--- config.mk ---
export PLATFORM = ihp-sg13g2
export DESIGN_NAME = mem_arbiter
export DESIGN_NICKNAME = d
export VERILOG_FILES = /design/src/rtl/mem_arbiter.sv
export SDC_FILE = /design/constraint.sdc
export NUM_CORES = 1
export LEC_CHECK = 0
export BUFFER_PORTS_ARGS = -buffer_cell sg13g2_buf_2
export CELL_PAD_IN_SITES_DETAIL_PLACEMENT = 0
export CELL_PAD_IN_SITES_GLOBAL_PLACEMENT = 1
export CORE_UTILIZATION = 34
export CTS_CLUSTER_SIZE = 5
export DETAILED_ROUTE_END_ITERATION = 8
export PLACE_DENSITY_LB_ADDON = 0.1
export SLEW_MARGIN = 20
export SYNTH_ARGS = -nofsm -noshare
export SYNTH_HDL_FRONTEND = slang
export SYNTH_SLANG_ARGS = --single-unit
export TNS_END_PERCENT = 5
--- constraint.sdc ---
create_clock -name i_clk -period 2.9 [get_ports i_clk]
set_clock_uncertainty 0.05 [all_clocks]
set_input_delay 0.435 -clock i_clk [delete_from_list [all_inputs] [get_ports i_clk]]
set_output_delay 0.435 -clock i_clk [all_outputs]
set_load 0.01 [all_outputs]
--- src/rtl/mem_arbiter.sv ---
// mem_arbiter: single-port memory arbiter between instruction fetch and LSU.
// One outstanding transaction, LSU priority with a fetch starvation guard.
module mem_arbiter (
  input  logic        i_clk,
  input  logic        i_reset,
  input  logic        i_if_req,
  input  logic [31:0] i_if_addr,
  output logic [31:0] o_if_rdata,
  output logic        o_if_valid,
  input  logic        i_lsu_req,
  input  logic        i_lsu_wren,
  input  logic [31:0] i_lsu_addr,
  input  logic [31:0] i_lsu_wdata,
  input  logic [3:0]  i_lsu_bmask,
  output logic [31:0] o_lsu_rdata,
  output logic        o_lsu_valid,
  output logic        o_mem_req,
  output logic        o_mem_wren,
  output logic [31:0] o_mem_addr,
  output logic [31:0] o_mem_wdata,
  output logic [3:0]  o_mem_bmask,
  input  logic        i_mem_ack,
  input  logic [31:0] i_mem_rdata,
  input  logic        i_flush,
  output logic        o_stall_fetch,
  output logic        o_stall_memory
);

  typedef enum logic [1:0] {
    S_IDLE,
    S_IF_BUSY,
    S_LSU_BUSY
  } state_t;

  state_t      r_state;
  logic [1:0]  r_starve;
  logic        r_kill;
  logic        r_mem_req;
  logic        r_mem_wren;
  logic [31:0] r_mem_addr;
  logic [31:0] r_mem_wdata;
  logic [3:0]  r_mem_bmask;
  logic [31:0] r_if_rdata;
  logic        r_if_valid;
  logic [31:0] r_lsu_rdata;
  logic        r_lsu_valid;

  logic        w_if_elig;
  logic        w_starved;
  logic        w_grant_if;
  logic        w_grant_lsu;
  logic        w_if_kill;
  logic [1:0]  w_starve_inc;

  // A flushed fetch may not be granted; a starved fetch beats the LSU.
  assign w_if_elig    = i_if_req & ~i_flush;
  assign w_starved    = (r_starve == 2'd3);
  assign w_grant_if   = w_if_elig & (w_starved | ~i_lsu_req);
  assign w_grant_lsu  = i_lsu_req & ~w_grant_if;
  assign w_if_kill    = r_kill | i_flush;
  assign w_starve_inc = w_starved ? 2'd3 : r_starve + 2'd1;

  // Arbitration FSM with registered memory-side and response outputs.
  always_ff @(posedge i_clk or posedge i_reset) begin
    if (i_reset) begin
      r_state     <= S_IDLE;
      r_starve    <= 2'd0;
      r_kill      <= 1'b0;
      r_mem_req   <= 1'b0;
      r_mem_wren  <= 1'b0;
      r_mem_addr  <= 32'd0;
      r_mem_wdata <= 32'd0;
      r_mem_bmask <= 4'd0;
      r_if_rdata  <= 32'd0;
      r_if_valid  <= 1'b0;
      r_lsu_rdata <= 32'd0;
      r_lsu_valid <= 1'b0;
    end else begin
      r_if_valid  <= 1'b0;
      r_lsu_valid <= 1'b0;
      unique case (r_state)
        S_IDLE: begin
          if (w_grant_lsu) begin
            r_state     <= S_LSU_BUSY;
            r_mem_req   <= 1'b1;
            r_mem_wren  <= i_lsu_wren;
            r_mem_addr  <= i_lsu_addr;
            r_mem_wdata <= i_lsu_wdata;
            r_mem_bmask <= i_lsu_bmask;
            r_starve    <= i_if_req ? w_starve_inc : 2'd0;
          end else if (w_grant_if) begin
            r_state     <= S_IF_BUSY;
            r_mem_req   <= 1'b1;
            r_mem_wren  <= 1'b0;
            r_mem_addr  <= i_if_addr;
            r_mem_wdata <= 32'd0;
            r_mem_bmask <= 4'hF;
            r_starve    <= 2'd0;
            r_kill      <= 1'b0;
          end
        end
        S_IF_BUSY: begin
          if (i_mem_ack) begin
            r_state    <= S_IDLE;
            r_mem_req  <= 1'b0;
            r_kill     <= 1'b0;
            if (!w_if_kill) begin
              r_if_rdata <= i_mem_rdata;
              r_if_valid <= 1'b1;
            end
          end else if (i_flush) begin
            r_kill <= 1'b1;
          end
        end
        S_LSU_BUSY: begin
          if (i_mem_ack) begin
            r_state     <= S_IDLE;
            r_mem_req   <= 1'b0;
            r_mem_wren  <= 1'b0;
            r_lsu_rdata <= i_mem_rdata;
            r_lsu_valid <= 1'b1;
          end
        end
        default: begin
          r_state   <= S_IDLE;
          r_mem_req <= 1'b0;
        end
      endcase
    end
  end

  assign o_mem_req      = r_mem_req;
  assign o_mem_wren     = r_mem_wren;
  assign o_mem_addr     = r_mem_addr;
  assign o_mem_wdata    = r_mem_wdata;
  assign o_mem_bmask    = r_mem_bmask;
  assign o_if_rdata     = r_if_rdata;
  assign o_if_valid     = r_if_valid;
  assign o_lsu_rdata    = r_lsu_rdata;
  assign o_lsu_valid    = r_lsu_valid;
  assign o_stall_fetch  = i_if_req & ~r_if_valid;
  assign o_stall_memory = i_lsu_req & ~r_lsu_valid;

endmodule

Yosys cells after proc, flatten, opt, wreduce, memory -nomap -nowiden:

Cells that the tools add are included.

* bits in registers: 141
* output and inout bits: 138
* logic and storage cells: 76

* $add $sub $neg: 1
* eq/ne operators: 9
* muxes and demuxes: 30
* bitwise logic cells: 13
* reduce and logical (&&, ||, !) cells: 11

Operators by type and width (number)
* $mux W32: 4
* $mux W2: 7
* $mux W1: 13
* $mux W4: 2
* $ne A2 B2 Y1 const B: 3
* $ne A3 B3 Y1 const B: 2
* $not A1 Y1: 6
* $pmux W1 S2: 3
* $reduce_and A2 Y1: 3
* $reduce_and A3 Y1: 2
* $reduce_bool A2 Y1: 3
* $and A1 B1 Y1: 5
* $eq A2 B2 Y1 const B: 2
* $pmux W2 S2: 1
* $reduce_and A4 Y1: 1
* $add A2 B1 Y2 const B: 1
* $eq A2 B1 Y1 const B: 1
* $logic_not A2 Y1: 1
* $ne A2 B1 Y1 const B: 1
* $or A1 B1 Y1: 2
* $reduce_or A2 Y1: 1

Depth between registers and ports, before layout:

Gate-level depths: netlist of run 1.

* depth after elaboration: 7
* depth in mapped cells: 8
* depth with buffers taken out: 4

Worst setup path after synthesis of run 1:

No wires, ideal clock.

* path type: input port to flip-flop
* start: input i_flush
* end: register r_starve[0]
* data arrival time: 1.024 ns
* slack: 1.710 ns
* cell stages on the path: 6
* path buffers: 2
* path through: nand2b_2 a21o_1 buf_4 buf_8 nor4_2 a21o_1

* word-level cells in the longest chain between the ends: 7

RTL lines
* start: declaration: RTL line 24 `input logic i_flush,`
* $not A1 Y1 (*): RTL line 56 `assign w_if_elig = i_if_req & ~i_flush;`
* $and A1 B1 Y1 (*): RTL line 56
* $and A1 B1 Y1 (*): RTL line 58 `assign w_grant_if = w_if_elig & (w_starved | ~i_lsu_req);`
* $not A1 Y1: RTL line 59 `assign w_grant_lsu = i_lsu_req & ~w_grant_if;`
* $and A1 B1 Y1: RTL line 59
* $reduce_bool A2 Y1 (no source line)
* $reduce_and A2 Y1 (no source line)
* end signal: assignment: RTL line 90 `r_starve <= i_if_req ? w_starve_inc : 2'd0;`
* end: declaration: RTL line 36 `logic [1:0] r_starve;`

Every way passes the cells marked *; elsewhere a longest branch is shown, timed or not.
A chain may end at the register's enable or synchronous reset.

Final worst setup path of run 1:

* start: register r_state[1]
* end: register r_mem_addr[23] (netlist: o_mem_addr[23])

* word-level cells in the longest chain between the ends: 2

RTL lines
* start: declaration: RTL line 35 `state_t r_state;`
* start signal: assignment: RTL line 66 `r_state <= S_IDLE;`
* start signal: assignment: RTL line 84 `r_state <= S_LSU_BUSY;`
* start signal: assignment: RTL line 92 `r_state <= S_IF_BUSY;`
* $logic_not A2 Y1: RTL line 81 `unique case (r_state)`
* $reduce_and A2 Y1 (no source line)
* end signal: assignment: RTL line 87 `r_mem_addr <= i_lsu_addr;`
* end signal: assignment: RTL line 95 `r_mem_addr <= i_if_addr;`
* end: declaration: RTL line 40 `logic [31:0] r_mem_addr;`

Every way passes these cells.

==> metrics.md, run 1 <==
| Metric | Value |
|---|---|
| Status | finished, violations left |
| Failing checks | fanout limit |
| Pin count of the biggest net entering global routing | 17 |
| Minimum clock period | 1.60 ns |
| Post-cts sizing count | 0 |
| Final GP Congestion | 0.566 |
| Critical Path RT | 3.08 ns |
| Final Power | 6.84 mW |
| Clock transition at path regs | 0.03 ns |
| End of the critical path | o_mem_addr[23] |
| Synthesis-to-finish area growth | 37.8% |
| Leak pwr | 1110 nW |
| Worst setup startpoint | r_state[1] |
| Setup tns final | 0 ns |
| Die W | 213 um |
| # rows | 46 |
| Clk buf depth | 3 |
| Final instance area | 14,800 sq um |
| Tap cells | 0 |
| Pins over their fanout limit | 1 |
| Global-route wire length before repair | 40.0 mm |
| Reg-to-reg endpoint | o_mem_addr[23] |
| Num CTS Buffers | 49 |
| Worst Reg-to-Reg Cells | 8 |
| Yosys Warn Count | 1 |
| Die area | 45,400 sq um |
| DR WL Metal4 | 134 um |
| Clk Latency, worst-skew pair | 0.36 ns |
| Fmax | 624 MHz |
| Antenna cells | 0 |
| P_int | 5.46 mW |
| FF+latch count, synth | 141 |
| Overall Global Routing Usage | 7.92% |
| Slew Viols, Final | 0 |
| CORE AREA | 30,900 sq um |
| Initial antenna violation count | 0 |
| Crit path kind | reg2reg |
| Port-buffer cells | 276 |
| RR Startpoint | r_state[1] |
| Vias per cell | 5.43 |
| CTS root buf | buf_8 |
| R2r setup slk | 1.30 ns |
| Number of global-route vias before repair | 5,409 |
| Post-synthesis cell count | 519 |
| Wl on Metal2 | 14.4 mm |
| CP startpoint kind | flop |
| Power Dens Cells | 461 nW/um^2 |
| Peak VDD IR | 5.81 mV |
| CTS tree | done |
| Tcrit/Tclk final | 55.3% |
| Tightest Pin Transition | 0.403 ns |
| Share of post-route cells with drive strength above 1 | 37.6% |
| Metal3 WL | 12.8 mm |
| Hold WS | 0.192 ns |
| Mux contribution to synthesized area | 10.9% |
| Seq pwr share | 50.7% |
| Simple-gate share of the synthesized area | 6.27% |
| CP arrival | 1.79 ns |
| ANT nets after route | 0 |
| Initial Util | 34.9% |
| Dpl hpwl | 22.3 mm |
| Final nets | 1,013 |
| Net count after synthesis | 658 |
| Post-CTS Setup Repair Bufs | 0 |
| Wirelength, routed | 27.3 mm |
| Dpl cell area | 13,300 sq um |
| WL/cell | 30.9 um |
| Syn Area/Cell | 20.8 sq um |
| DR top layer | Metal4 |
| Setup violators final | 0 |
| CP Capture Type | flop |
| Max_cap viols | 0 |
| Sw Share | 20.1% |
| I/O pins | 277 |
| DRT Pass-1 Iters | 4 |
| Compound-Gate Fraction of Synth Area | 10.4% |
| Clock network power share | 34.1% |
| Post-synthesis cell type count | 24 |
| Routed vias | 4,809 |
| TritonCTS Sinks | 141 |
| Height of the die | 213 um |
| Xor-xnor portion of the synthesized cell area | 0% |
| Max-slew headroom | 83.9% |
| H-Tree Depth | 5 |
| NetSw | 1.38 mW |
| Combinational share of power | 15.2% |
| GR Overflow Total | 0 |
| Max FO, Critical Path | 8 |
| Hold_buf cts | 0 |
| Sequential fraction of the synthesis area | 64.1% |
| Initial DRC Count | 153 |
| DRC | 0 |
| Synth Cell Area | 10,800 sq um |
| Largest family of logic cells by synthesized area | multiplexers |
| Final Hold Viols | 0 |
| RSZ-0062 raised after global routing | false |
| Min-Delay Path Class | in2reg |
## worst max-delay path, stage by stage (launching register included)
cell and delay, ns:
dfrbpq_1 0.24, or2_1 0.13, a21o_1 0.18, buf_2 0.16, buf_1 0.17, buf_1 0.19, buf_1 0.19, a21oi_1 0.07
a22oi_1 0.08
## worst min-delay path by stage
stage,endpoint,cells after the start,from
floorplan,r_starve[1],2,r_starve[1]
global placement,o_mem_wdata[6],2,o_mem_wdata[6]
detailed placement,o_mem_wdata[20],2,o_mem_wdata[20]
CTS,o_mem_addr[24],3,i_if_addr[24]
global route,o_mem_wdata[18],3,i_lsu_wdata[18]
finish,o_mem_addr[24],3,i_if_addr[24]
## metal layers
| metal | up-vias | GRT usage (%) |
|---|---|---|
| Metal5 | - | 0 |
| Metal4 | 0 | 0 |
| Metal3 | 36 | 13.2 |
| Metal2 | 2223 | 19.0 |
| Metal1 | 2550 | - |
## power groups by stage
stage	clock (mW)	combinational (mW)	sequential [mW]
final	2.33	1.04	3.47
after global routing	2.46	1.13	3.51
after CTS	2.36	1.05	3.47
after detailed placement	0	1.06	3.48
after global placement	0	1.04	3.49
after floorplan	0	0.397	3.55
## area by class of cell
cell class                 count  area (sq um)
clock buffer                  49          1500
clock inverter                13          70.8
fill                        1823         16000
inverter                      79           432
multi-input combinational    266          2980
sequential                   141          6910
timing repair buffer         337          2950
## registers in the layout, indices dropped and copies added, names as in the netlist
signal	cells
o_if_rdata	32
o_lsu_rdata	32
o_mem_addr	32
o_mem_wdata	32
o_mem_bmask	4
r_starve	2
r_state	2
o_if_valid	1
o_lsu_valid	1
o_mem_req	1
o_mem_wren	1
r_kill	1
## cells in the final DEF (no fill, tap or decap)
| master | instances |
|---|---|
| nand2_1 | 66 |
| buf_1 | 59 |
| buf_16 | 16 |
| nor2_1 | 6 |
| nor4_2 | 1 |
| dfrbpq_1 | 141 |
| nor2b_1 | 2 |
| nand2_2 | 1 |
| inv_1 | 91 |
| a21o_1 | 3 |
| buf_8 | 33 |
| nor3_1 | 1 |
| nand2b_2 | 1 |
| buf_2 | 278 |
| mux2_1 | 65 |
| nand2b_1 | 2 |
| nor2_2 | 1 |
| nand3b_1 | 1 |
| or2_1 | 1 |
| a21oi_2 | 1 |
| a21oi_1 | 39 |
| inv_2 | 1 |
| a22oi_1 | 36 |
| o21ai_1 | 36 |
| nand3_1 | 2 |
| and2_1 | 1 |
## cells by family after synthesis
group	after synthesis
AO/OA/AOI/OAI	115
buffers and inverters	112
flip-flops	141
multiplexers	65
AND/OR/NAND/NOR	86
## synthesized netlist by cell type
library cell,number,area share [%]
nand3b_1,1,0.12
a21oi_2,1,0.13
a21oi_1,39,3.3
nand3_1,2,0.17
mux2_1,65,11
nor2b_1,2,0.17
nand2_1,66,4.4
nand2b_2,1,0.13
and2_1,1,0.084
o21ai_1,36,3.0
nand2_2,1,0.10
inv_1,79,4.0
nor4_2,1,0.20
nand2b_1,2,0.17
buf_4,18,2.4
a22oi_1,36,3.6
nor2_1,6,0.40
a21o_1,3,0.35
dfrbpq_1,141,64
nor3_1,1,0.084
buf_2,11,0.93
buf_8,4,0.88
nor2_2,1,0.10
or2_1,1,0.084
## per-stage QoR
| step | util, % | setup slack (ns) | std cells |
|---|---|---|---|
| floorplan | - | 0.978 | 519 |
| global placement | 43.0 | 1.08 | 823 |
| detailed placement | 43.0 | 0.993 | 823 |
| CTS | 48.1 | 1.29 | 885 |
| global route | 48.1 | 1.13 | 885 |
| finish | 48.1 | 1.30 | 885 |
Note: power is estimated with default switching activity, not from simulation.
==> inputs of run 2 (changes only) <==
==> constraint.sdc (replaced) <==
create_clock -name i_clk -period 1.5 [get_ports i_clk]
set_clock_uncertainty 0.05 [all_clocks]
set_input_delay 0.225 -clock i_clk [delete_from_list [all_inputs] [get_ports i_clk]]
set_output_delay 0.225 -clock i_clk [all_outputs]
set_load 0.01 [all_outputs]
==> metrics.md, run 2 (synthesis gave the netlist of run 1 again) <==
| Metric | Value |
|---|---|
| Status | finished, violations left |
| Failing checks | fanout limit |
| Critical Path RT | 1.70 ns (-1.38 ns) |
| Critical path depth | 7 (-1) |
| DRT Pass-1 Iters | 4 (unchanged) |
| Reg-to-reg endpoint | o_mem_addr[18] |
| Initial Util | 34.9% (unchanged) |
| CTS root buf | buf_8 |
| Routed vias | 5,292 (+10%) |
| Share of post-route cells with drive strength above 1 | 35.2% (-2.4 points) |
| Worst Reg-to-Reg Cells | 7 (-1) |
| Number of fill cells in the layout | 1,672 (-8.3%) |
| Reg area | 6910 sq um (about the same) |
| CP arrival | 1.61 ns (-0.18 ns) |
| Fmax | 711 MHz (+14%) |
| GR Overflow Total | 0 (unchanged) |
| RR Startpoint | r_starve[1] |
| Pins over their fanout limit | 1 (unchanged) |
| Clock transition at path regs | 0.03 ns (about the same) |
| Multi-input gate area | 2980 sq um (unchanged) |
| Hold WS | 0.0212 ns (-0.171 ns) |
| Num CTS Buffers | 49 (unchanged) |
| Power Dens Cells | 799 nW/um^2 (+74%) |
| CP max stage delay | 0.38 ns (+0.14 ns) |
| Minimum clock period | 1.41 ns (-0.195 ns) |
| End of the critical path | o_mem_addr[18] |
| Global-route wire length before repair | 43.4 mm (+8.4%) |
| CP Cell Sequence | and2_1 -> a21oi_1 -> buf_4 -> buf_2 -> a21oi_1 -> a22oi_1 -> dlygate4sd3_1 |
| Pin count of the biggest net entering global routing | 17 (unchanged) |
| Setup Slack @ Placement | 0.197 ns (-0.795 ns) |
| Tap cells | 0 (unchanged) |
| Wirelength, routed | 29.2 mm (+6.8%) |
| Clk buf depth | 3 (unchanged) |
| Slew Viols, Final | 0 (unchanged) |
| Min-Delay Path Class | in2reg |
| CTS tree | done |
| CP startpoint kind | flop |
| # rows | 46 (unchanged) |
| Leak pwr | 1030 nW (-7.1%) |
| I/O pins | 277 (unchanged) |
| Clk Latency, worst-skew pair | 0.37 ns (about the same) |
| Final Power | 13.5 mW (+98%) |
| CORE AREA | 30,900 sq um (unchanged) |
| Top cell family by delay on the critical path | buffers and inverters |
| Most frequent cells in the layout | buf_2, dfrbpq_1, dlygate4sd3_1 |
| Final GP Congestion | 0.557 (-1.6%) |
| R2r setup slk | 0.09 ns (-1.20 ns) |
| Height of the die | 213 um (unchanged) |
| Setup ws final | 0.0928 ns (-1.20 ns) |
| Port-buffer cells | 276 (unchanged) |
| Peak VDD IR | 8.27 mV (+42%) |
| Max-slew headroom | 90.7% (+6.7 points) |
| Setup violators final | 0 (unchanged) |
| Synthesis-to-finish area growth | 56.9% |
| DRC | 0 (unchanged) |
| ANT nets after route | 0 (unchanged) |
| Final nets | 1,145 (+13%) |
| Worst setup startpoint | r_starve[1] |
| Antenna cells | 0 (unchanged) |
| Die area | 45,400 sq um (unchanged) |
| Dpl cell area | 13,500 sq um (+1.4%) |
| Number of global-route vias before repair | 5,992 (+11%) |
| Initial DRC Count | 230 (+50%) |
| Overall Global Routing Usage | 8.50% (+0.58 points) |
| Initial antenna violation count | 0 (unchanged) |
| Most frequent CP cell | a21oi_1 |
| H-Tree Depth | 5 (unchanged) |
| RSZ-0062 raised after global routing | false |
| Setup tns final | 0 ns (unchanged) |
| Commonest non-fill, non-tap cell in the layout | buf_2 |
| Final instance area | 16,900 sq um (+14%) |
| Tcrit/Tclk final | 93.8% (+39 points) |
| Die W | 213 um (unchanged) |
| Dpl hpwl | 22.4 mm (+0.22%) |
| TritonCTS Sinks | 141 (unchanged) |
| Max FO, Critical Path | 8 (unchanged) |
| Buf+Inv Stages, Crit Path | 3 (-1) |
| WL/cell | 28.7 um (-7.1%) |
| Critical path's slowest cell | dlygate4sd3_1 |
| Tightest Pin Transition | 0.234 ns (-0.169 ns) |
| Crit path kind | reg2reg |
| CP Capture Type | flop |
| Max_cap viols | 0 (unchanged) |
| Hold_sp | i_lsu_addr[19] |
| Final Hold Viols | 0 (unchanged) |
| Vias per cell | 5.20 (-4.2%) |
## run 2: cell types whose count changed in the layout (fill, tap and decap cells not counted), moves of 2 or more
cell	change
buf_2	+18
buf_4	+3
dfrbpq_2	+3
buf_1	-2
dfrbpq_1	-3
dlygate4sd3_1	+112
## run 2: stage by stage
stage               std cells  utilization [%]
CTS                      1014             54.5
finish                   1017             54.7
global route             1017             54.7
global placement          841             43.6
detailed placement        841             43.6
floorplan                 519                -
## run 2: report_power, final
part / switching, mW / internal, mW
Sequential: 0.344 / 6.36
Combinational: 1.03 / 1.22
Clock: 1.36 / 3.18
## run 2: per-layer routing
metal	part of all wire (%)	vias to the layer above	global-route usage (%)	wire length, um
Metal1	-	2819	-	-
Metal2	55	2425	20.8	15900
Metal3	45	46	13.9	13000
Metal4	0.79	2	0.0584	231
Metal5	0.13	-	0	39
## run 2: worst min-delay path: stages
cell and delay [ns]:
buf_2 0.06, a21oi_1 0.06, a22oi_1 0.05
## run 2: worst min path at each step
stage	end	depth (start not counted)
2_1_floorplan	r_starve[1]	2
3_3_place_gp	o_mem_wdata[15]	2
3_5_place_dp	o_mem_wdata[19]	2
4_1_cts	o_mem_addr[5]	3
5_1_grt	r_starve[1]	3
6_report	o_mem_addr[19]	3
## run 2: area by class of cell
| type | count | area share, % |
|---|---|---|
| Clock buffer | 49 | 8.90 |
| Clock inverter | 13 | 0.419 |
| Inverter | 79 | 2.58 |
| Multi-Input combinational cell | 266 | 17.6 |
| Sequential cell | 141 | 40.9 |
| Timing Repair Buffer | 469 | 29.6 |
## run 2: repair_timing
| item | 4_1_cts | 5_1_grt |
|---|---|---|
| resized for setup | 0 | 9 |
| endpoints found under the hold margin | 128 | 1 |
| hold buffers | 111 | 1 |
| setup buffers | 0 | 2 |
| endpoints found under the setup margin | 0 | 3 |
==> inputs of run 3 (changes only) <==
--- a/config.mk
+++ b/config.mk
@@ -8,6 +8,8 @@
 export BUFFER_PORTS_ARGS = -buffer_cell sg13g2_buf_2
 export CELL_PAD_IN_SITES_DETAIL_PLACEMENT = 0
 export CELL_PAD_IN_SITES_GLOBAL_PLACEMENT = 1
+export CORE_ASPECT_RATIO = 1.2
+export CORE_MARGIN = 20
 export CORE_UTILIZATION = 34
 export CTS_CLUSTER_SIZE = 5
 export DETAILED_ROUTE_END_ITERATION = 8
==> metrics.md, run 3 (synthesis gave the netlist of run 1 again) <==
| Metric | Value |
|---|---|
| Tcrit/Tclk final | 81.6% (-12 points) |
| Final GP Congestion | 0.630 (+13%) |
| Commonest non-fill, non-tap cell in the layout | buf_2 |
| CP Cell Sequence | or2_1 -> a21o_1 -> buf_1 -> buf_2 -> buf_1 -> a22oi_1 |
| Number of fill cells in the layout | 1,633 (-2.3%) |
| Crit path kind | reg2reg |
| Reg-to-reg endpoint | o_mem_addr[0] |
| RSZ-0062 raised after global routing | false |
| Peak VDD IR | 10.2 mV (+24%) |
| Setup violators final | 0 (unchanged) |
| GR Util Metal4 | 0% (-0.058 points) |
| # rows | 50 (+8.7%) |
| Hold depth | 3 (unchanged) |
| Clock transition at path regs | 0.03 ns (about the same) |
| ANT nets after route | 0 (unchanged) |
| Setup tns final | 0 ns (unchanged) |
| Metal2 Track Usage GR | 19.8% (-0.95 points) |
| Max_cap viols | 0 (unchanged) |
| Tightest Pin Transition | 0.271 ns (+0.0367 ns) |
| Max-slew headroom | 89.2% (-1.5 points) |
| Dpl hpwl | 22.8 mm (+1.9%) |
| Min-Delay Path Class | in2reg |
| DRT Pass-1 Iters | 4 (unchanged) |
| Worst Reg-to-Reg Cells | 6 (-1) |
| Die W | 202 um (-4.9%) |
| DRC | 0 (unchanged) |
| CTS tree | done |
| Critical path's slowest cell | dfrbpq_1 |
| GR Overflow Total | 0 (unchanged) |
| Final nets | 1,132 (-1.1%) |
| Antenna cells | 0 (unchanged) |
| CP Capture Type | flop |
| CTS root buf | buf_8 |
| RR Startpoint | r_state[1] |
| Wirelength, routed | 28.9 mm (-1.1%) |
| Tap cells | 0 (unchanged) |
| Initial Util | 35.1% (+0.25 points) |
| Pins over their fanout limit | 1 (unchanged) |
| Post-cts sizing count | 0 (unchanged) |
| Clk Latency, worst-skew pair | 0.37 ns (about the same) |
| Power Dens Cells | 804 nW/um^2 (+0.63%) |
| WL/cell | 28.7 um (+0.22%) |
| CP arrival | 1.40 ns (-0.21 ns) |
| Overall Global Routing Usage | 8.06% (-0.44 points) |
| Port-buffer cells | 276 (unchanged) |
| Most frequent cells in the layout | buf_2, dfrbpq_1, dlygate4sd3_1 |
| Most frequent CP cell | buf_1 |
| Hold WS | 0.0188 ns (-0.00240 ns) |
| Multi-input gate area | 2980 sq um (unchanged) |
| Global-route wire length before repair | 42.7 mm (-1.5%) |
| Fmax | 817 MHz (+15%) |
| Hold endpoint | o_mem_addr[8] |
| Most Crowded Layer GR | Metal2 |
| Critical Path RT | 1.68 ns (-0.02 ns) |
| Number of global-route vias before repair | 5,826 (-2.8%) |
| Clk buf depth | 3 (unchanged) |
| Routed vias | 5,268 (-0.45%) |
| Synthesis-to-finish area growth | 55.1% |
| Reg area | 6910 sq um (about the same) |
| Status | finished, violations left |
| Leak pwr | 1030 nW (-0.32%) |
| Slew Viols, Final | 0 (unchanged) |
| Pin count of the biggest net entering global routing | 17 (unchanged) |
| H-Tree Depth | 5 (unchanged) |
| TritonCTS Sinks | 141 (unchanged) |
| CORE AREA | 30,700 sq um (-0.70%) |
| CP max stage delay | 0.22 ns (-0.16 ns) |
| CP startpoint kind | flop |
| Max FO, Critical Path | 8 (unchanged) |
| Hold_sp | i_lsu_addr[8] |
| R2r setup slk | 0.28 ns (+0.18 ns) |
| Die area | 47,600 sq um (+4.9%) |
| Failing checks | fanout limit |
| Vias per cell | 5.25 (+0.84%) |
| I/O pins | 277 (unchanged) |
| Final Hold Viols | 0 (unchanged) |
| Minimum clock period | 1.22 ns (-0.183 ns) |
| Num CTS Buffers | 49 (unchanged) |
| Routing usage on Metal3 | 13.2% (-0.68 points) |
| Share of post-route cells with drive strength above 1 | 34.4% (-0.84 points) |
| Initial DRC Count | 208 (-9.6%) |
| Initial antenna violation count | 0 (unchanged) |
| Height of the die | 235 um (+10%) |
-- run 3: where the power goes --
part	total [mW]	internal, mW	switching, mW
sequential	6.71	6.36	0.348
combinational	2.21	1.19	1.02
clock	4.52	3.18	1.34
-- run 3: worst max-delay path: cells and delay by family (launching register included) --
kind	cells	cell delay (ns)
buf+inv	3	0.39
simple gates	1	0.15
flops	1	0.22
compound gates	2	0.28
-- run 3: metal layers --
metal / wire length (um) / up-vias
Metal1: - / 2782
Metal2: 15100 / 2416
Metal3: 13400 / 70
Metal4: 376 / 0
Metal5: 0 / -
-- run 3: worst max path at each step --
stage | endpoint | startpoint | slack (ns)
6_report | o_mem_addr[0] | r_state[1] | 0.28
3_5_place_dp | o_mem_addr[10] | i_flush | 0.20
5_1_grt | o_mem_addr[0] | r_state[1] | 0.18
4_1_cts | o_mem_addr[10] | r_state[1] | 0.26
3_3_place_gp | o_mem_addr[2] | i_flush | 0.23
2_1_floorplan | o_if_rdata[0] | i_reset | 0.40
-- run 3: area by class of cell --
class,instances,share of cell area (%)
Multi-Input combinational cell,266,17.8
Clock inverter,13,0.423
Clock buffer,49,9.00
Timing Repair Buffer,456,28.8
Sequential cell,141,41.3
Inverter,79,2.61
-- run 3: stage by stage --
stage / instance area, sq um / std cells / util, % / total power [mW] / setup slack [ns]
4_1_cts: 16700 / 1004 / 54.5 / 13.5 / 0.265
3_5_place_dp: 13500 / 839 / 43.9 / 8.82 / 0.198
3_3_place_gp: 13500 / 839 / 43.9 / 8.79 / 0.227
5_1_grt: 16700 / 1004 / 54.5 / 14.0 / 0.179
2_1_floorplan: 10800 / 519 / - / 7.63 / 0.403
6_report: 16700 / 1004 / 54.5 / 13.4 / 0.276
-- run 3: what timing repair did --
item                      in CTS  in global routing
hold buffers                 103                  0
setup buffers                  0                  0
hold endpoints to repair     130                  0
